This run uses the IHP SG13G2 PDK with a modified .lib file. The gates' delay, capacitance and power values were changed, so the results differ from those of the original IHP SG13G2. The other PDK files (.lef, .gds, wire RC) are unchanged.

==> src/rtl/drawing_pkg.sv <==
// Shared drawing definitions: control-state codes, screen geometry defaults,
// colour constants, coordinate widths and the sequencer FSM encoding.
package drawing_pkg;

  localparam int X_W   = 8;
  localparam int Y_W   = 7;
  localparam int COL_W = 3;
  localparam int ST_W  = 3;

  localparam int SCREEN_W_DEF = 160;
  localparam int SCREEN_H_DEF = 120;

  localparam logic [COL_W-1:0] BG_COLOUR_DEF  = 3'b111;
  localparam logic [COL_W-1:0] CUR_COLOUR_DEF = 3'b000;

  // Drawing control-path state codes (code 7 is unused and inactive).
  localparam logic [ST_W-1:0] ST_IDLE  = 3'd0;
  localparam logic [ST_W-1:0] ST_MOVE  = 3'd1;
  localparam logic [ST_W-1:0] ST_WAIT  = 3'd2;
  localparam logic [ST_W-1:0] ST_CLEAN = 3'd3;
  localparam logic [ST_W-1:0] ST_DRAW  = 3'd4;
  localparam logic [ST_W-1:0] ST_ERASE = 3'd5;
  localparam logic [ST_W-1:0] ST_CLEAR = 3'd6;

  typedef enum logic [1:0] {
    S_IDLE = 2'd0,
    S_RUN  = 2'd1,
    S_DONE = 2'd2
  } seq_state_e;

  // True for the control states that ask the sequencer to plot something.
  function automatic logic is_active(input logic [ST_W-1:0] s);
    return (s == ST_MOVE) || (s == ST_CLEAN) || (s == ST_DRAW) ||
           (s == ST_ERASE) || (s == ST_CLEAR);
  endfunction

endpackage

==> src/rtl/raster_counter.sv <==
// 2D raster counter: x counts fastest from 0 to x_max, then y steps, up to
// y_max. Used for both brush squares and full-screen sweeps.
module raster_counter #(
  parameter int XW = 8,
  parameter int YW = 7
) (
  input  logic          clk,
  input  logic          rst_n,
  input  logic          clr,
  input  logic          en,
  input  logic [XW-1:0] x_max,
  input  logic [YW-1:0] y_max,
  output logic [XW-1:0] x,
  output logic [YW-1:0] y,
  output logic          last,
  output logic          almost_last
);

  logic [XW-1:0] x_q, x_d;
  logic [YW-1:0] y_q, y_d;

  // Next position: clear wins, otherwise step in raster order when enabled.
  always_comb begin
    x_d = x_q;
    y_d = y_q;
    if (clr) begin
      x_d = '0;
      y_d = '0;
    end else if (en) begin
      if (x_q == x_max) begin
        x_d = '0;
        y_d = (y_q == y_max) ? '0 : y_q + YW'(1);
      end else begin
        x_d = x_q + XW'(1);
      end
    end
  end

  // Position register.
  always_ff @(posedge clk or negedge rst_n) begin
    if (!rst_n) begin
      x_q <= '0;
      y_q <= '0;
    end else begin
      x_q <= x_d;
      y_q <= y_d;
    end
  end

  // last: sitting on the final position. almost_last: one step before it
  // (never set for a 1x1 sweep, which has no such position).
  always_comb begin
    last        = (x_q == x_max) && (y_q == y_max);
    almost_last = 1'b0;
    if (x_max != '0) begin
      almost_last = (x_q == x_max - XW'(1)) && (y_q == y_max);
    end else if (y_max != '0) begin
      almost_last = (x_q == '0) && (y_q == y_max - YW'(1));
    end
  end

  assign x = x_q;
  assign y = y_q;

endmodule

==> src/rtl/draw_sequencer.sv <==
// Draw sequencer: turns a drawing control-state code into a stream of VGA
// pixel writes (brush squares or a full-screen clear), one pixel per cycle.
//
// Control handshake: an active iState is the request; it is accepted when the
// sequencer is idle and the request has not already been served. oDone pulses
// on the final pixel cycle and marks the request served until iState changes.
// Changing iState mid-operation abandons it without oDone.
module draw_sequencer
  import drawing_pkg::*;
#(
  parameter int               SCREEN_W   = SCREEN_W_DEF,
  parameter int               SCREEN_H   = SCREEN_H_DEF,
  parameter int               BRUSH      = 4,
  parameter logic [COL_W-1:0] BG_COLOUR  = BG_COLOUR_DEF,
  parameter logic [COL_W-1:0] CUR_COLOUR = CUR_COLOUR_DEF
) (
  input  logic             iClk,
  input  logic             iResetn,
  input  logic [ST_W-1:0]  iState,
  input  logic [X_W-1:0]   iX,
  input  logic [Y_W-1:0]   iY,
  input  logic [COL_W-1:0] iColour,
  output logic [X_W-1:0]   oX,
  output logic [Y_W-1:0]   oY,
  output logic [COL_W-1:0] oColour,
  output logic             oPlot,
  output logic             oDone,
  output logic [1:0]       oSeqState
);

  localparam logic [X_W-1:0] SQ_X_MAX  = X_W'(BRUSH - 1);
  localparam logic [Y_W-1:0] SQ_Y_MAX  = Y_W'(BRUSH - 1);
  localparam logic [X_W-1:0] SCR_X_MAX = X_W'(SCREEN_W - 1);
  localparam logic [Y_W-1:0] SCR_Y_MAX = Y_W'(SCREEN_H - 1);
  localparam logic [X_W:0]   W_LIM     = (X_W+1)'(SCREEN_W);
  localparam logic [Y_W:0]   H_LIM     = (Y_W+1)'(SCREEN_H);
  localparam logic           SQ_SINGLE = (BRUSH == 1);

  seq_state_e       state_q, state_d;
  logic [ST_W-1:0]  prev_state_q, prev_state_d;
  logic             served_q, served_d;
  logic [ST_W-1:0]  op_q, op_d;
  logic [X_W-1:0]   bx_q, bx_d, cur_x_q, cur_x_d, prv_x_q, prv_x_d, ox_q, ox_d;
  logic [Y_W-1:0]   by_q, by_d, cur_y_q, cur_y_d, prv_y_q, prv_y_d, oy_q, oy_d;
  logic [COL_W-1:0] col_q, col_d, oc_q, oc_d;

  logic             state_changed, start, active;
  logic [X_W-1:0]   cnt_x, lim_x;
  logic [Y_W-1:0]   cnt_y, lim_y;
  logic             cnt_last, cnt_almost_last;
  logic [X_W:0]     px;
  logic [Y_W:0]     py;

  assign state_changed = (iState != prev_state_q);
  assign start = (state_q == S_IDLE) && is_active(iState) &&
                 !(served_q && !state_changed);
  assign lim_x = (op_q == ST_CLEAR) ? SCR_X_MAX : SQ_X_MAX;
  assign lim_y = (op_q == ST_CLEAR) ? SCR_Y_MAX : SQ_Y_MAX;

  raster_counter #(.XW(X_W), .YW(Y_W)) u_raster (
    .clk         (iClk),
    .rst_n       (iResetn),
    .clr         (state_q != S_RUN),
    .en          (state_q == S_RUN),
    .x_max       (lim_x),
    .y_max       (lim_y),
    .x           (cnt_x),
    .y           (cnt_y),
    .last        (cnt_last),
    .almost_last (cnt_almost_last)
  );

  // FSM state register.
  always_ff @(posedge iClk or negedge iResetn) begin
    if (!iResetn) state_q <= S_IDLE;
    else          state_q <= state_d;
  end

  // FSM next state: S_DONE is the final pixel cycle; an iState change in
  // S_RUN abandons the sweep.
  always_comb begin
    state_d = state_q;
    unique case (state_q)
      S_IDLE: if (start) state_d = (SQ_SINGLE && iState != ST_CLEAR) ? S_DONE : S_RUN;
      S_RUN: begin
        if (state_changed)        state_d = S_IDLE;
        else if (cnt_almost_last) state_d = S_DONE;
      end
      S_DONE:  state_d = S_IDLE;
      default: state_d = S_IDLE;
    endcase
  end

  // FSM outputs: pixel address is computed one bit wide so off-screen pixels
  // clip instead of wrapping; outputs hold their last values when not plotting.
  always_comb begin
    active  = (state_q == S_RUN) || (state_q == S_DONE);
    px      = {1'b0, bx_q} + {1'b0, cnt_x};
    py      = {1'b0, by_q} + {1'b0, cnt_y};
    oPlot   = active && (px < W_LIM) && (py < H_LIM);
    oDone   = (state_q == S_DONE);
    oX      = oPlot ? px[X_W-1:0] : ox_q;
    oY      = oPlot ? py[Y_W-1:0] : oy_q;
    oColour = oPlot ? col_q : oc_q;
  end

  assign oSeqState = state_q;

  // Datapath next values: request latch, served flag, cursor history.
  always_comb begin
    prev_state_d = iState;
    served_d     = served_q;
    op_d         = op_q;
    bx_d         = bx_q;
    by_d         = by_q;
    col_d        = col_q;
    cur_x_d      = cur_x_q;
    cur_y_d      = cur_y_q;
    prv_x_d      = prv_x_q;
    prv_y_d      = prv_y_q;
    ox_d         = oX;
    oy_d         = oY;
    oc_d         = oColour;

    if (state_changed)          served_d = 1'b0;
    else if (state_q == S_DONE) served_d = 1'b1;

    if (start) begin
      op_d = iState;
      case (iState)
        ST_CLEAN: begin bx_d = prv_x_q; by_d = prv_y_q; end
        ST_CLEAR: begin bx_d = '0;      by_d = '0;      end
        default:  begin bx_d = iX;      by_d = iY;      end
      endcase
      case (iState)
        ST_DRAW: col_d = iColour;
        ST_MOVE: col_d = CUR_COLOUR;
        default: col_d = BG_COLOUR;
      endcase
    end

    // A finished MOVE shifts the cursor history so CLEAN erases the square
    // the cursor has just left.
    if (state_q == S_DONE && op_q == ST_MOVE) begin
      prv_x_d = cur_x_q;
      prv_y_d = cur_y_q;
      cur_x_d = bx_q;
      cur_y_d = by_q;
    end
  end

  // Datapath registers.
  always_ff @(posedge iClk or negedge iResetn) begin
    if (!iResetn) begin
      prev_state_q <= '0;
      served_q     <= 1'b0;
      op_q         <= '0;
      bx_q         <= '0;
      by_q         <= '0;
      col_q        <= '0;
      cur_x_q      <= '0;
      cur_y_q      <= '0;
      prv_x_q      <= '0;
      prv_y_q      <= '0;
      ox_q         <= '0;
      oy_q         <= '0;
      oc_q         <= '0;
    end else begin
      prev_state_q <= prev_state_d;
      served_q     <= served_d;
      op_q         <= op_d;
      bx_q         <= bx_d;
      by_q         <= by_d;
      col_q        <= col_d;
      cur_x_q      <= cur_x_d;
      cur_y_q      <= cur_y_d;
      prv_x_q      <= prv_x_d;
      prv_y_q      <= prv_y_d;
      ox_q         <= ox_d;
      oy_q         <= oy_d;
      oc_q         <= oc_d;
    end
  end

  // The done cycle always lands on the final raster position.
  done_on_last: assert property (@(posedge iClk) disable iff (!iResetn)
    (state_q == S_DONE) |-> cnt_last);

endmodule

==> config.mk <==
export PLATFORM = ihp-sg13g2
export DESIGN_NAME = draw_sequencer
export DESIGN_NICKNAME = d
export VERILOG_FILES = /design/src/rtl/drawing_pkg.sv /design/src/rtl/raster_counter.sv /design/src/rtl/draw_sequencer.sv
export SDC_FILE = /design/constraint.sdc
export NUM_CORES = 1
export LEC_CHECK = 0
export ABC_AREA = 1
export BUFFER_PORTS_ARGS = -buffer_cell sg13g2_buf_2
export CORE_MARGIN = 25
export CORE_UTILIZATION = 59
export CTS_CLUSTER_DIAMETER = 100
export DETAILED_ROUTE_END_ITERATION = 16
export HOLD_SLACK_MARGIN = 0.12
export LIB_FILES = /design/modified/sg13g2_stdcell_typ_1p20V_25C.lib
export PLACE_DENSITY = 0.8
export SYNTH_ARGS = -nofsm -noshare
export SYNTH_HDL_FRONTEND = slang
export SYNTH_SLANG_ARGS = --single-unit
==> constraint.sdc <==
create_clock -name iClk -period 1.8 [get_ports iClk]
set_input_delay 0.36 -clock iClk [delete_from_list [all_inputs] [get_ports iClk]]
set_output_delay 0.36 -clock iClk [all_outputs]
set_load 0.05 [all_outputs]
==> ihp-sg13g2_excerpts/config.mk <==
# Excerpt of ihp-sg13g2/config.mk
# The design's config.mk overrides what is set with ?=.
export DONT_USE_CELLS += \
sg13g2_lgcp_1 \
sg13g2_sighold \
sg13g2_slgcp_1 \
sg13g2_dfrbp_2
export IO_PLACER_V ?= Metal2
export IO_PLACER_H ?= Metal3
export CORE_MARGIN ?= 17.5
export PLACE_DENSITY ?= 0.65
export MIN_ROUTING_LAYER    ?= Metal2
export MAX_ROUTING_LAYER    ?= Metal5
==> ihp-sg13g2_excerpts/tech.lef <==
# Excerpt of ihp-sg13g2/lef/sg13g2_tech.lef
LAYER Metal1
  TYPE ROUTING ;
  DIRECTION HORIZONTAL ;
  PITCH 0.42 ;
  WIDTH 0.16 ;
END Metal1
LAYER Metal2
  TYPE ROUTING ;
  DIRECTION VERTICAL ;
  PITCH 0.48 ;
  WIDTH 0.20 ;
END Metal2
LAYER Metal3
  TYPE ROUTING ;
  DIRECTION HORIZONTAL ;
  PITCH 0.42 ;
  WIDTH 0.20 ;
END Metal3
LAYER Metal4
  TYPE ROUTING ;
  DIRECTION VERTICAL ;
  PITCH 0.48 ;
  WIDTH 0.20 ;
END Metal4
LAYER Metal5
  TYPE ROUTING ;
  DIRECTION HORIZONTAL ;
  PITCH 0.42 ;
  WIDTH 0.20 ;
END Metal5
# Excerpt of ihp-sg13g2/lef/sg13g2_stdcell.lef
SITE CoreSite
  CLASS CORE ;
  SIZE 0.48 BY 3.78 ;
END CoreSite
==> ihp-sg13g2_excerpts/setRC.tcl <==
# Excerpt of ihp-sg13g2/setRC.tcl
# kohm/um and pF/um, for estimates until the routed wires are extracted.
set_layer_rc -layer Metal2 -resistance 2.53519E-03 -capacitance 1.69121E-04
set_layer_rc -layer Metal3 -resistance 1.54329E-03 -capacitance 1.82832E-04
set_layer_rc -layer Metal4 -resistance 6.31424E-04 -capacitance 1.66454E-04
set_layer_rc -layer Metal5 -resistance 6.84051E-04 -capacitance 8.57431E-05
set_wire_rc -signal -resistance 2.07259E-03 -capacitance 1.73072E-04
set_wire_rc -clock -resistance 2.48603E-03 -capacitance 1.44812E-04
==> ihp-sg13g2_excerpts/modified/cells.lib <==
/* modified .lib: these are not the original PDK's values */
/* Excerpt of the modified library that the flow read. Cells: for some kinds of gate, the type with
   the most instances after synthesis. Some cells of the worst setup path after synthesis are
   included. Some of that path's arcs have their delay table, with only the index points near the
   path's slews and loads. Where several tables fit an arc's edges, the slowest sets its delay;
   tables that set no delay on this path are left out. Further tables are examples, with their first
   few index points only. Other cells, attributes and tables are omitted. */
/* /design/modified/sg13g2_stdcell_typ_1p20V_25C.lib (modified) */
library (sg13g2_stdcell_typ_1p20V_25C) {
  delay_model : table_lookup;
  capacitive_load_unit (1,pf);
  leakage_power_unit : "1pW";
  time_unit : "1ns";
  voltage_unit : "1V";
  nom_voltage : 1.2;
  power_lut_template (POWER_7x7ds1) {
    variable_1 : input_transition_time;
    variable_2 : total_output_net_capacitance;
  }
  lu_table_template (TIMING_DELAY_7x7ds1) {
    variable_1 : input_net_transition;
    variable_2 : total_output_net_capacitance;
  }
  power_lut_template (passive_POWER_7x1ds1) {
    variable_1 : input_transition_time;
  }
  cell (sg13g2_a21oi_1) {
    area : 9.072;
    cell_leakage_power : 61.8176;
    pin (Y) {
      direction : "output";
      function : "!((A1*A2)+B1)";
      timing () {
        related_pin : "A2";
        timing_sense : negative_unate;
        timing_type : combinational;
        cell_fall (TIMING_DELAY_7x7ds1) {
          index_1 ("0.0186, 0.0966, 0.174");
          index_2 ("0.001, 0.0234, 0.039");
          values ( \
            "0.0244868, 0.0774161, 0.113262", \
            "0.0406141, 0.0983265, 0.134469", \
            "0.0512153, 0.116437, 0.154035" \
          );
        }
      }
    }
    pin (A1) {
      direction : "input";
      capacitance : 0.00364684;
      rise_capacitance : 0.00361296;
      fall_capacitance : 0.00368072;
    }
    pin (A2) {
      direction : "input";
      capacitance : 0.00368988;
      rise_capacitance : 0.00374594;
      fall_capacitance : 0.00363382;
    }
    pin (B1) {
      direction : "input";
      capacitance : 0.00348273;
      rise_capacitance : 0.00356805;
      fall_capacitance : 0.00339743;
    }
  }
  cell (sg13g2_a221oi_1) {
    area : 14.5152;
    pin (Y) {
      direction : "output";
      function : "!((A1*A2)+(B1*B2)+C1)";
      timing () {
        related_pin : "B2";
        timing_sense : negative_unate;
        timing_type : combinational;
        when : "(A1 * !A2 * B1 * !C1)";
        cell_rise (TIMING_DELAY_7x7ds1) {
          index_1 ("0.0186, 0.0966, 0.174");
          index_2 ("0.001, 0.0234");
          values ( \
            "0.0601082, 0.171864", \
            "0.0763095, 0.18905", \
            "0.0881938, 0.204031" \
          );
        }
      }
    }
    pin (A1) {
      direction : "input";
      capacitance : 0.00358953;
      rise_capacitance : 0.00355891;
      fall_capacitance : 0.00362014;
    }
    pin (A2) {
      direction : "input";
      capacitance : 0.00363299;
      rise_capacitance : 0.00369142;
      fall_capacitance : 0.00357457;
    }
    pin (B1) {
      direction : "input";
      capacitance : 0.00353868;
      rise_capacitance : 0.00352861;
      fall_capacitance : 0.00354875;
    }
    pin (B2) {
      direction : "input";
      capacitance : 0.00365491;
      rise_capacitance : 0.00373315;
      fall_capacitance : 0.00357669;
    }
    pin (C1) {
      direction : "input";
      capacitance : 0.00345564;
      rise_capacitance : 0.00354938;
      fall_capacitance : 0.0033619;
    }
  }
  cell (sg13g2_and2_1) {
    area : 9.072;
    cell_leakage_power : 74.3094;
    pin (X) {
      direction : "output";
      function : "(A*B)";
      timing () {
        related_pin : "A";
        timing_sense : positive_unate;
        timing_type : combinational;
        cell_rise (TIMING_DELAY_7x7ds1) {
          index_1 ("0.0186, 0.0966");
          index_2 ("0.001, 0.0234");
          values ( \
            "0.0450823, 0.0918558", \
            "0.0669713, 0.114407" \
          );
        }
      }
    }
    pin (A) {
      direction : "input";
      capacitance : 0.00264426;
      rise_capacitance : 0.00264614;
      fall_capacitance : 0.00264237;
    }
    pin (B) {
      direction : "input";
      capacitance : 0.00263756;
      rise_capacitance : 0.00269308;
      fall_capacitance : 0.00258205;
    }
  }
  cell (sg13g2_buf_1) {
    area : 7.2576;
    cell_leakage_power : 43.0236;
    pin (X) {
      direction : "output";
      function : "A";
    }
    pin (A) {
      direction : "input";
      capacitance : 0.00339508;
      rise_capacitance : 0.0034391;
      fall_capacitance : 0.00335108;
    }
  }
  cell (sg13g2_buf_4) {
    area : 14.5152;
    pin (X) {
      direction : "output";
      function : "A";
      timing () {
        related_pin : "A";
        timing_sense : positive_unate;
        timing_type : combinational;
        cell_rise (TIMING_DELAY_7x7ds1) {
          index_1 ("0.0186, 0.0966");
          index_2 ("0.001, 0.0936");
          values ( \
            "0.0446435, 0.0922774", \
            "0.0709141, 0.119293" \
          );
        }
      }
    }
    pin (A) {
      direction : "input";
      capacitance : 0.00555323;
      rise_capacitance : 0.0057888;
      fall_capacitance : 0.00531767;
    }
  }
  cell (sg13g2_dfrbpq_1) {
    area : 48.9888;
    cell_leakage_power : 255.258;
    pin (Q) {
      direction : "output";
      function : "IQ";
      timing () {
        related_pin : "CLK";
        timing_sense : non_unate;
        timing_type : rising_edge;
        cell_rise (TIMING_DELAY_7x7ds1) {
          index_1 ("0.0186, 0.0966");
          index_2 ("0.0234, 0.039, 0.0648, 0.108");
          values ( \
            "0.137365, 0.164221, 0.20878, 0.282896", \
            "0.161015, 0.187943, 0.232281, 0.306446" \
          );
        }
      }
    }
    pin (CLK) {
      direction : "input";
      capacitance : 0.00404373;
      rise_capacitance : 0.00433525;
      fall_capacitance : 0.00370363;
      internal_power () {
        rise_power (passive_POWER_7x1ds1) {
          index_1 ("0.0186, 0.0966, 0.174");
          values ( \
            "0.0190005, 0.0183361, 0.0183815" \
          );
        }
      }
    }
    pin (D) {
      direction : "input";
      capacitance : 0.00207265;
      rise_capacitance : 0.00205791;
      fall_capacitance : 0.00208739;
    }
    pin (RESET_B) {
      direction : "input";
      capacitance : 0.00742652;
      rise_capacitance : 0.00744102;
      fall_capacitance : 0.00741443;
    }
    ff (IQ,IQN) {
      clear : "RESET_B'";
      clocked_on : "CLK";
      next_state : "D";
    }
  }
  cell (sg13g2_inv_1) {
    area : 5.4432;
    cell_leakage_power : 39.692;
    pin (Y) {
      direction : "output";
      function : "!(A)";
      timing () {
        related_pin : "A";
        timing_sense : negative_unate;
        timing_type : combinational;
        cell_fall (TIMING_DELAY_7x7ds1) {
          index_1 ("0.0186, 0.0966, 0.174, 0.3294, 0.6408");
          index_2 ("0.001, 0.0234");
          values ( \
            "0.0194861, 0.0707052", \
            "0.0388905, 0.115493", \
            "0.0493987, 0.148857", \
            "0.0626887, 0.198783", \
            "0.080915, 0.27253" \
          );
        }
      }
    }
    pin (A) {
      direction : "input";
      capacitance : 0.00430117;
      rise_capacitance : 0.0043788;
      fall_capacitance : 0.00422357;
    }
  }
  cell (sg13g2_mux2_1) {
    area : 18.144;
    cell_leakage_power : 100.999;
    pin (X) {
      direction : "output";
      function : "(!S*A0)+(S*A1)";
      timing () {
        related_pin : "A0";
        timing_sense : positive_unate;
        timing_type : combinational;
        cell_rise (TIMING_DELAY_7x7ds1) {
          index_1 ("0.0186, 0.0966");
          index_2 ("0.001, 0.0234, 0.039");
          values ( \
            "0.068431, 0.1296, 0.168049", \
            "0.0991918, 0.160649, 0.199182" \
          );
        }
      }
      internal_power () {
        related_pin : "S";
        rise_power (POWER_7x7ds1) {
          index_1 ("0.0186, 0.0966, 0.174");
          index_2 ("0.001, 0.0234");
          values ( \
            "0.0127982, 0.0133349", \
            "0.0126695, 0.0131789", \
            "0.0126255, 0.0130351" \
          );
        }
      }
    }
    pin (A0) {
      direction : "input";
      capacitance : 0.00394838;
      rise_capacitance : 0.00400867;
      fall_capacitance : 0.00388807;
    }
    pin (A1) {
      direction : "input";
      capacitance : 0.00409615;
      rise_capacitance : 0.0041562;
      fall_capacitance : 0.00403609;
    }
    pin (S) {
      direction : "input";
      capacitance : 0.00717144;
      rise_capacitance : 0.00723716;
      fall_capacitance : 0.00710572;
    }
  }
  cell (sg13g2_nand2_1) {
    area : 7.2576;
    cell_leakage_power : 58.4968;
    pin (Y) {
      direction : "output";
      function : "!(A*B)";
      timing () {
        related_pin : "A";
        timing_sense : negative_unate;
        timing_type : combinational;
        cell_rise (TIMING_DELAY_7x7ds1) {
          index_1 ("0.0186, 0.0966");
          index_2 ("0.001, 0.0234");
          values ( \
            "0.0190831, 0.0729627", \
            "0.0367127, 0.108791" \
          );
        }
      }
    }
    pin (A) {
      direction : "input";
      capacitance : 0.00412688;
      rise_capacitance : 0.00418653;
      fall_capacitance : 0.00406723;
    }
    pin (B) {
      direction : "input";
      capacitance : 0.00425871;
      rise_capacitance : 0.00442732;
      fall_capacitance : 0.00409009;
    }
  }
  cell (sg13g2_nor2_1) {
    area : 7.2576;
    cell_leakage_power : 33.1694;
    pin (Y) {
      direction : "output";
      function : "!(A+B)";
      timing () {
        related_pin : "A";
        timing_sense : negative_unate;
        timing_type : combinational;
        cell_rise (TIMING_DELAY_7x7ds1) {
          index_1 ("0.0186, 0.0966");
          index_2 ("0.039, 0.0648");
          values ( \
            "0.162872, 0.254745", \
            "0.182355, 0.2746" \
          );
        }
      }
      timing () {
        related_pin : "B";
        timing_sense : negative_unate;
        timing_type : combinational;
        cell_rise (TIMING_DELAY_7x7ds1) {
          index_1 ("0.0186, 0.0966, 0.174");
          index_2 ("0.039, 0.0648");
          values ( \
            "0.159946, 0.251833", \
            "0.181896, 0.274138", \
            "0.203316, 0.295514" \
          );
        }
      }
      internal_power () {
        related_pin : "B";
        rise_power (POWER_7x7ds1) {
          index_1 ("0.0186, 0.0966, 0.174");
          index_2 ("0.001, 0.0234, 0.039");
          values ( \
            "0.00307025, 0.00364451, 0.00364796", \
            "0.0029556, 0.00329636, 0.00334518", \
            "0.00316739, 0.00326596, 0.00329213" \
          );
        }
      }
    }
    pin (A) {
      direction : "input";
      capacitance : 0.00456102;
      rise_capacitance : 0.00451827;
      fall_capacitance : 0.00460377;
    }
    pin (B) {
      direction : "input";
      capacitance : 0.00437859;
      rise_capacitance : 0.00448915;
      fall_capacitance : 0.00426801;
    }
  }
  cell (sg13g2_o21ai_1) {
    area : 9.072;
    cell_leakage_power : 53.1888;
    pin (Y) {
      direction : "output";
      function : "!((A1+A2)*B1)";
      timing () {
        related_pin : "A1";
        timing_sense : negative_unate;
        timing_type : combinational;
        cell_rise (TIMING_DELAY_7x7ds1) {
          index_1 ("0.0186, 0.0966");
          index_2 ("0.001, 0.0234");
          values ( \
            "0.05481, 0.183374", \
            "0.0781856, 0.209946" \
          );
        }
      }
    }
    pin (A1) {
      direction : "input";
      capacitance : 0.00414701;
      rise_capacitance : 0.00426094;
      fall_capacitance : 0.00403307;
    }
    pin (A2) {
      direction : "input";
      capacitance : 0.00410894;
      rise_capacitance : 0.00433887;
      fall_capacitance : 0.003879;
    }
    pin (B1) {
      direction : "input";
      capacitance : 0.00394784;
      rise_capacitance : 0.00405853;
      fall_capacitance : 0.00383716;
    }
  }
  cell (sg13g2_or2_1) {
    area : 9.072;
    cell_leakage_power : 55.1496;
    pin (X) {
      direction : "output";
      function : "(A+B)";
      timing () {
        related_pin : "A";
        timing_sense : positive_unate;
        timing_type : combinational;
        cell_rise (TIMING_DELAY_7x7ds1) {
          index_1 ("0.0186, 0.0966, 0.174");
          index_2 ("0.001, 0.0234");
          values ( \
            "0.038893, 0.0844153", \
            "0.064536, 0.110419", \
            "0.0810729, 0.127556" \
          );
        }
      }
    }
    pin (A) {
      direction : "input";
      capacitance : 0.0025675;
      rise_capacitance : 0.00255767;
      fall_capacitance : 0.00257732;
    }
    pin (B) {
      direction : "input";
      capacitance : 0.002389;
      rise_capacitance : 0.00244292;
      fall_capacitance : 0.00233508;
    }
  }
  cell (sg13g2_xor2_1) {
    area : 14.5152;
    cell_leakage_power : 81.3195;
    pin (X) {
      direction : "output";
      function : "(A^B)";
      timing () {
        related_pin : "A";
        timing_sense : non_unate;
        timing_type : combinational;
        cell_rise (TIMING_DELAY_7x7ds1) {
          index_1 ("0.0186, 0.0966");
          index_2 ("0.001, 0.0234, 0.039");
          values ( \
            "0.0510918, 0.16588, 0.244499", \
            "0.0759855, 0.194677, 0.273551" \
          );
        }
      }
    }
    pin (A) {
      direction : "input";
      capacitance : 0.00568782;
      rise_capacitance : 0.00575551;
      fall_capacitance : 0.00562011;
    }
    pin (B) {
      direction : "input";
      capacitance : 0.00508425;
      rise_capacitance : 0.0051646;
      fall_capacitance : 0.00500391;
    }
  }
}
(results with the modified .lib)
### Word level (Yosys, flattened, before mapping)

Index checks and enable logic that the tools add are counted.

| word-level totals | value |
|---|---|
| bits in registers | 90 |

| cells by class | value |
|---|---|
| $add $sub $neg | 6 |
| reductions and logical operators | 24 |
| equality and inequality tests | 17 |
| $lt $le $gt $ge | 2 |
| muxes and demuxes | 23 |

Operator list:

| operator | number |
|---|---|
| $mux W7 | 6 |
| $mux W8 | 5 |
| $eq A8 B8 Y1 | 2 |
| $pmux W8 S2 | 1 |
| $eq A7 B7 Y1 | 2 |
| $pmux W7 S2 | 1 |
| $eq A3 B3 Y1 const B | 4 |
| $add A8 B8 Y9 | 1 |
| $lt A9 B8 Y1 const B | 1 |
| $add A7 B7 Y8 | 1 |
| $add A8 B1 Y8 const B | 1 |
| $logic_and A1 B1 Y1 | 8 |
| $logic_not A8 Y1 | 1 |
| $lt A8 B7 Y1 const B | 1 |
| $reduce_bool A8 Y1 | 1 |
| $sub A8 B1 Y8 const B | 1 |
| $add A7 B1 Y7 const B | 1 |
| $reduce_bool A7 Y1 | 1 |
| $sub A7 B1 Y7 const B | 1 |
| $eq A3 B1 Y1 const B | 2 |
| $mux W2 | 3 |
| $pmux W3 S2 | 1 |
| $reduce_bool A2 Y1 | 3 |
| $logic_or A1 B1 Y1 | 5 |
| 13 further kinds | 18 |

### Longest topological paths before layout

| logic depth | value |
|---|---|
| depth in word-level cells | 10 |
| gate-level depth with buffers | 20 |
| mapped depth without buffers | 18 |

### Modules after synthesis

Synthesis repeated with hierarchy kept, for this count alone.

| second synthesis, totals | value |
|---|---|
| cells, all modules | 542 |
| area total of the unflattened synthesis | 8911.6 µm² |

By module, submodules not included:

| module | cells an instance | seq. area each (µm²) | area each (µm²) | times used |
|---|---|---|---|---|
| draw_sequencer | 343 | 3674.2 | 6500.3 | 1 |
| raster_counter | 199 | 734.8 | 2411.3 | 1 |

### Worst setup path before layout

Ideal clock, no wire load.

| timing | value |
|---|---|
| path type | register to output |
| start point | register state_q[1] (netlist: oSeqState[1]) |
| end point | output port oColour[0] |
| path buffers | 2 |
| arrival time | 1281 ps |
| slack | 159 ps |
| cell stages (with the launch flop) | 12 |
| cell sequence | dfrbpq_1 > inv_1 > nor2_1 > inv_1 > a221oi_1 > nor2b_1 > nor2b_2 > nor2b_1 > buf_4 > buf_8 > a21oi_1 > nor2_1 |

| on the way | value |
|---|---|
| word-level cells in the longest chain between the ends | 5 |
| elaborated cells on any way between the ends | 6 |
| those cells by class | eq/ne (2); mux (1); reduce/logical (3) |

RTL lines:

| element | line | RTL |
|---|---|---|
| from (decl) | draw_sequencer.sv:39 | `seq_state_e state_q, state_d;` |
| from (signal assigned) | draw_sequencer.sv:76 | `else state_q <= state_d;` |
| $eq A2 B2 Y1 | - |  |
| net oDone | draw_sequencer.sv:27 | `output logic oDone,` |
| $logic_or A1 B1 Y1 | draw_sequencer.sv:97 | `active = (state_q == S_RUN) \|\| (state_q == S_DONE);` |
| $logic_and A1 B1 Y1 (2 in series) | draw_sequencer.sv:100 | `oPlot = active && (px < W_LIM) && (py < H_LIM);` |
| $mux W3 | draw_sequencer.sv:104 | `oColour = oPlot ? col_q : oc_q;` |
| to (decl) | draw_sequencer.sv:25 | `output logic [COL_W-1:0] oColour,` |

The timed path passes the listed nets, and every way through them passes these cells.

### Worst setup path in the final report

| timing | value |
|---|---|
| start point | register by_q[2] |
| end point | output port oY[2] |

| on the way | value |
|---|---|
| word-level cells in the longest chain between the ends | 4 |

RTL lines:

| element | line | RTL |
|---|---|---|
| from (decl) | draw_sequencer.sv:44 | `logic [Y_W-1:0] by_q, by_d, cur_y_q, cur_y_d, prv_y_q, prv_y_d, oy_q, oy_d;` |
| from (signal assigned) | draw_sequencer.sv:173 | `by_q <= by_d;` |
| $add A7 B7 Y8 (*) | draw_sequencer.sv:99 | `py = {1'b0, by_q} + {1'b0, cnt_y};` |
| $lt A8 B7 Y1 | draw_sequencer.sv:100 |  |
| $logic_and A1 B1 Y1 | draw_sequencer.sv:100 |  |
| $mux W7 (*) | draw_sequencer.sv:103 | `oY = oPlot ? py[Y_W-1:0] : oy_q;` |
| to (decl) | draw_sequencer.sv:24 | `output logic [Y_W-1:0] oY,` |

Every way passes the cells marked *; elsewhere a longest branch is shown, timed or not.

### Cells and area after synthesis, for the excerpt's cell types

Cells by type:

| library cell | number | total area (µm²) |
|---|---|---|
| dfrbpq_1 | 90 | 4409.0 |
| nor2_1 | 78 | 566.1 |
| a21oi_1 | 49 | 444.5 |
| inv_1 | 43 | 234.1 |
| mux2_1 | 28 | 508.0 |
| nand2_1 | 22 | 159.7 |
| xor2_1 | 17 | 246.8 |
| buf_1 | 10 | 72.6 |
| buf_4 | 5 | 72.6 |
| o21ai_1 | 4 | 36.3 |
| a221oi_1 | 3 | 43.5 |
| and2_1 | 3 | 27.2 |
| or2_1 | 2 | 18.1 |
| types not in the excerpt (18) | 113 | 1202.3 |
| all cells | 467 | 8040.7 |

### Worst setup path after synthesis, arc by arc

Ideal clock, no wire load.

| launch | value |
|---|---|
| path type | register to output |
| clock arrival at the launching flip-flop | 0.0000 ns |

Arcs:

| library cell | timing arc | transitions | input transition (ns) | load (pF) | arc delay (ns) |
|---|---|---|---|---|---|
| dfrbpq_1 | CLK to Q | rise to rise | 0.0000 | 0.0634 | 0.2007 |
| inv_1 | A to Y | rise to fall | 0.1633 | 0.0084 | 0.0796 |
| nor2_1 | B to Y | fall to rise | 0.0568 | 0.0588 | 0.2414 |
| inv_1 | A to Y | rise to fall | 0.3049 | 0.0072 | 0.0967 |
| a221oi_1 | B2 to Y | fall to rise | 0.0735 | 0.0034 | 0.0838 |
| nor2b_1 | B_N to Y | rise to rise | 0.0643 | 0.0041 | 0.0680 |
| nor2b_2 | B_N to Y | rise to rise | 0.0333 | 0.0120 | 0.0732 |
| nor2b_1 | B_N to Y | rise to rise | 0.0425 | 0.0058 | 0.0684 |
| buf_4 | A to X | rise to rise | 0.0420 | 0.0430 | 0.0742 |
| buf_8 | A to X | rise to rise | 0.0376 | 0.0375 | 0.0500 |
| a21oi_1 | A2 to Y | rise to fall | 0.0206 | 0.0046 | 0.0334 |
| nor2_1 | A to Y | fall to rise | 0.0278 | 0.0521 | 0.2117 |

| at the end point | value |
|---|---|
| arrival time | 1.2812 ns |
| required time | 1.4400 ns |
| slack | 0.1588 ns |

(results with the modified .lib)
==> results.toml <==
[global_route]
grt_use_total = 0.0669
grt_pass1_wl_um = 21700
first_global_vias = 3462
grt_start_max_net_pins = 17
antenna_found_initial = 0
overflow = 0

[drt]
drt_wl_total_um = 14400
route.metal3.wl_um = 6530
wl_metal4_um = 257
drt_iter0_markers = 177
ant_nets = 0
first_pass_iters = 4
vias = 3484
wl_per_cell_um = 24.7
drcViolationCount = 0
routed_via_density = 5.96
wl_metal2_um = 7640

[logic_synthesis]
syn-cell-area_um2 = 8040
syn_nets = 490
synthCells = 467
synth_cell_types = 31
ys_ff_latch = 90
synth_seq_area_share = 0.548
ys_warn_count = 1
avgSynthCellArea_um2 = 17.2

[cells_and_area]
postLayoutCellArea_um2 = 9620
multi_input_comb_area_um2 = 3360
drive_gt1_frac = 0.253
syn2layout_area_growth_pct = 19.7
regArea_um2 = 4430
fillerInstances = 562
nets = 604
fin_cells = 585
antenna_cells = 0

[timing]
fin_crit_sh = 0.995
tightest_slew_ps = 416
rsz0062_at_grt = "true"
max_slew_margin = 0.834
finalSetupViolCount = 0
period_needed_ps = 1790
max_clock_freq_mhz = 558
hold_viol = 0
slew_viol_final = 0
fin_skew_ps = 5.49
drv_fanout = 1

[floorplanning]
die_w_um = 167
n_tap_cell = 0
io_pins = 45
core.rowCount = 30
start_util = 0.610
die_area_um2 = 27800
fp.coreArea_um2 = 13200
die-height_um = 167

[worst_setup_path]
reg2reg_depth = 33
worstPathArrival_ps = 1430
r2r_start = "u_raster.y[1]$_DFFE_PN0P_"
reg2reg_to = "oy_q[5]$_DFF_PN0_"
required_ps = 1440
worst_setup_path_start_kind = "register"
crit_fanout = 3
cp-end-kind = "primary output"
reg2reg_slack_ps = 50
crit_start = "by_q[2]$_DFFE_PN0P_"
critPathKind = "reg -> out"

[job]
maxCapViolCount = 0

[status]
status = "finished with violations"
failed_checks = "fanout limit"

[placement]
dp.cells = 527
postPlaceCellArea_um2 = 8490
finalWeightedCongestion = 0.514
post-dp-hpwl_um = 10400
port_buffers = 44

[clock_tree]
root_buffer = "buf_4"
htree_levels = 4
cts_hold_repair.buffers = 0
path_clk_slew_ps = 20
numCtsBuffers = 17
cts_tree = "done"
clk_latency_ps = 240
clock_sinks = 90
clock_path_buffers = 2

[power]
leakage_nw = 168
power.density_nw_per_um2 = 953
total_power_mw = 9.17
peakVddDrop_uv = 13600

[worst_hold_path]
hold_path_end = "u_raster.x[0]$_DFF_PN0_"
hold_path_depth = 1
hp-start = "u_raster.x[0]$_DFF_PN0_"
min_path_type = "reg -> reg"
routing by layer:
| layer | share of wire | GRT usage |
|---|---|---|
| Metal5 | 0 | 0 |
| Metal3 | 0.45 | 0.114 |
| Metal4 | 0.018 | 0 |
| Metal2 | 0.53 | 0.158 |
flip-flops by register name, summed over array words and instances, names as in the netlist:
register and count:
bx_q 8, cur_x_q 8, ox_q 8, prv_x_q 8, u_raster.x 8, by_q 7
cur_y_q 7, oy_q 7, prv_y_q 7, u_raster.y 7, col_q 3, oc_q 3
op_q 3, prev_state_q 3, oSeqState 2, served_q 1
final cells by class:
cell class                 count  share of cell area
multi-input combinational    313               0.349
clock inverter                 6             0.00339
sequential                    90               0.460
clock buffer                  17              0.0407
inverter                      47              0.0283
timing repair buffer         112               0.118
cells by family after synthesis:
logic type             synth area share
XOR/XNOR                         0.0415
AND/OR/NAND/NOR                   0.197
buffers and inverters            0.0571
flip-flops                        0.548
multiplexers                     0.0632
AO/OA/AOI/OAI                    0.0929
critical path, cell delays in order (launching register included):
cell	delay, ps
dfrbpq_2	120
xor2_1	120
buf_1	60
buf_1	40
buf_1	40
buf_1	50
buf_1	40
buf_1	40
buf_1	50
buf_1	50
buf_1	40
buf_1	40
buf_1	40
buf_1	40
buf_1	50
buf_1	50
buf_1	50
xnor2_1	100
nor3_2	40
nor2_2	50
buf_4	80
cells in the mapped netlist:
| cell | number | share of area |
|---|---|---|
| a221oi_1 | 3 | 0.0054 |
| dfrbpq_1 | 90 | 0.55 |
| inv_4 | 1 | 0.0014 |
| or2_1 | 2 | 0.0023 |
| nand2_2 | 4 | 0.0054 |
| nand2_1 | 22 | 0.020 |
| nor3_1 | 39 | 0.044 |
| or4_1 | 1 | 0.0018 |
| nor2_1 | 78 | 0.070 |
| nand2b_1 | 1 | 0.0011 |
| nor4_1 | 2 | 0.0027 |
| buf_1 | 10 | 0.0090 |
| nor2b_2 | 10 | 0.016 |
| a22oi_1 | 18 | 0.024 |
| o21ai_1 | 4 | 0.0045 |
| nor4_2 | 1 | 0.0027 |
| mux2_1 | 28 | 0.063 |
| nand3_1 | 2 | 0.0023 |
| and2_1 | 3 | 0.0034 |
| xnor2_1 | 6 | 0.011 |
| nor2_2 | 4 | 0.0054 |
| buf_4 | 5 | 0.0090 |
| a21o_1 | 1 | 0.0016 |
| inv_2 | 3 | 0.0027 |
| xor2_1 | 17 | 0.031 |
| nand2b_2 | 1 | 0.0018 |
| nor2b_1 | 16 | 0.018 |
| a21oi_2 | 1 | 0.0018 |
| a21oi_1 | 49 | 0.055 |
| buf_8 | 2 | 0.0059 |
| inv_1 | 43 | 0.029 |
power breakdown:
group	switching [mW]	internal (mW)
registers	0.164	5.36
clock network	0.648	0.808
logic	1.22	0.972
total	2.03	7.14
cells in the final DEF (no fill, tap or decap):
| cell | instances |
|---|---|
| dfrbpq_1 | 81 |
| nor2_1 | 60 |
| buf_1 | 58 |
| inv_1 | 46 |
| a21oi_1 | 46 |
| buf_2 | 32 |
| nor3_1 | 28 |
| mux2_1 | 28 |
| buf_8 | 28 |
| nor2_2 | 22 |
| nand2_1 | 21 |
| a22oi_1 | 18 |
| xor2_1 | 17 |
| nor2b_2 | 15 |
| nor2b_1 | 11 |
| nor3_2 | 11 |
| buf_4 | 11 |
| dfrbpq_2 | 9 |
| inv_2 | 6 |
| xnor2_1 | 6 |
| nand2_2 | 5 |
| a21oi_2 | 4 |
| o21ai_1 | 4 |
| a221oi_1 | 3 |
| nand3_1 | 2 |
| or2_1 | 2 |
| and2_2 | 2 |
| nor4_1 | 2 |
| inv_4 | 1 |
| nand2b_2 | 1 |
| nor4_2 | 1 |
| and2_1 | 1 |
| nand2b_1 | 1 |
| a21o_1 | 1 |
| or4_1 | 1 |
per-stage QoR:
step | hold slack, ps | util | TNS [ps] | worst slack (ps)
2_1_floorplan | 175 | - | 0 | 159
3_3_place_gp | 172 | 0.645 | 0 | 252
3_5_place_dp | 172 | 0.645 | 0 | 208
4_1_cts | 177 | 0.677 | -447 | -37.0
5_1_grt | 169 | 0.730 | -738 | -96.8
6_report | 178 | 0.730 | 0 | 8.50
repair_timing:
action,in CTS,in global routing
pin swaps,0,18
setup endpoints to repair,18,19
resized for setup,3,91
setup buffers,0,36
how the worst max path moves through the flow:
| stage | slack (ps) | end |
|---|---|---|
| 6_report | 9 | oY[2] |
| 2_1_floorplan | 160 | oColour[0] |
| 3_3_place_gp | 250 | oY[5] |
| 4_1_cts | -40 | oY[6] |
| 5_1_grt | -100 | oY[2] |
| 3_5_place_dp | 210 | oColour[0] |
Note: power is estimated with default switching activity, not from simulation.
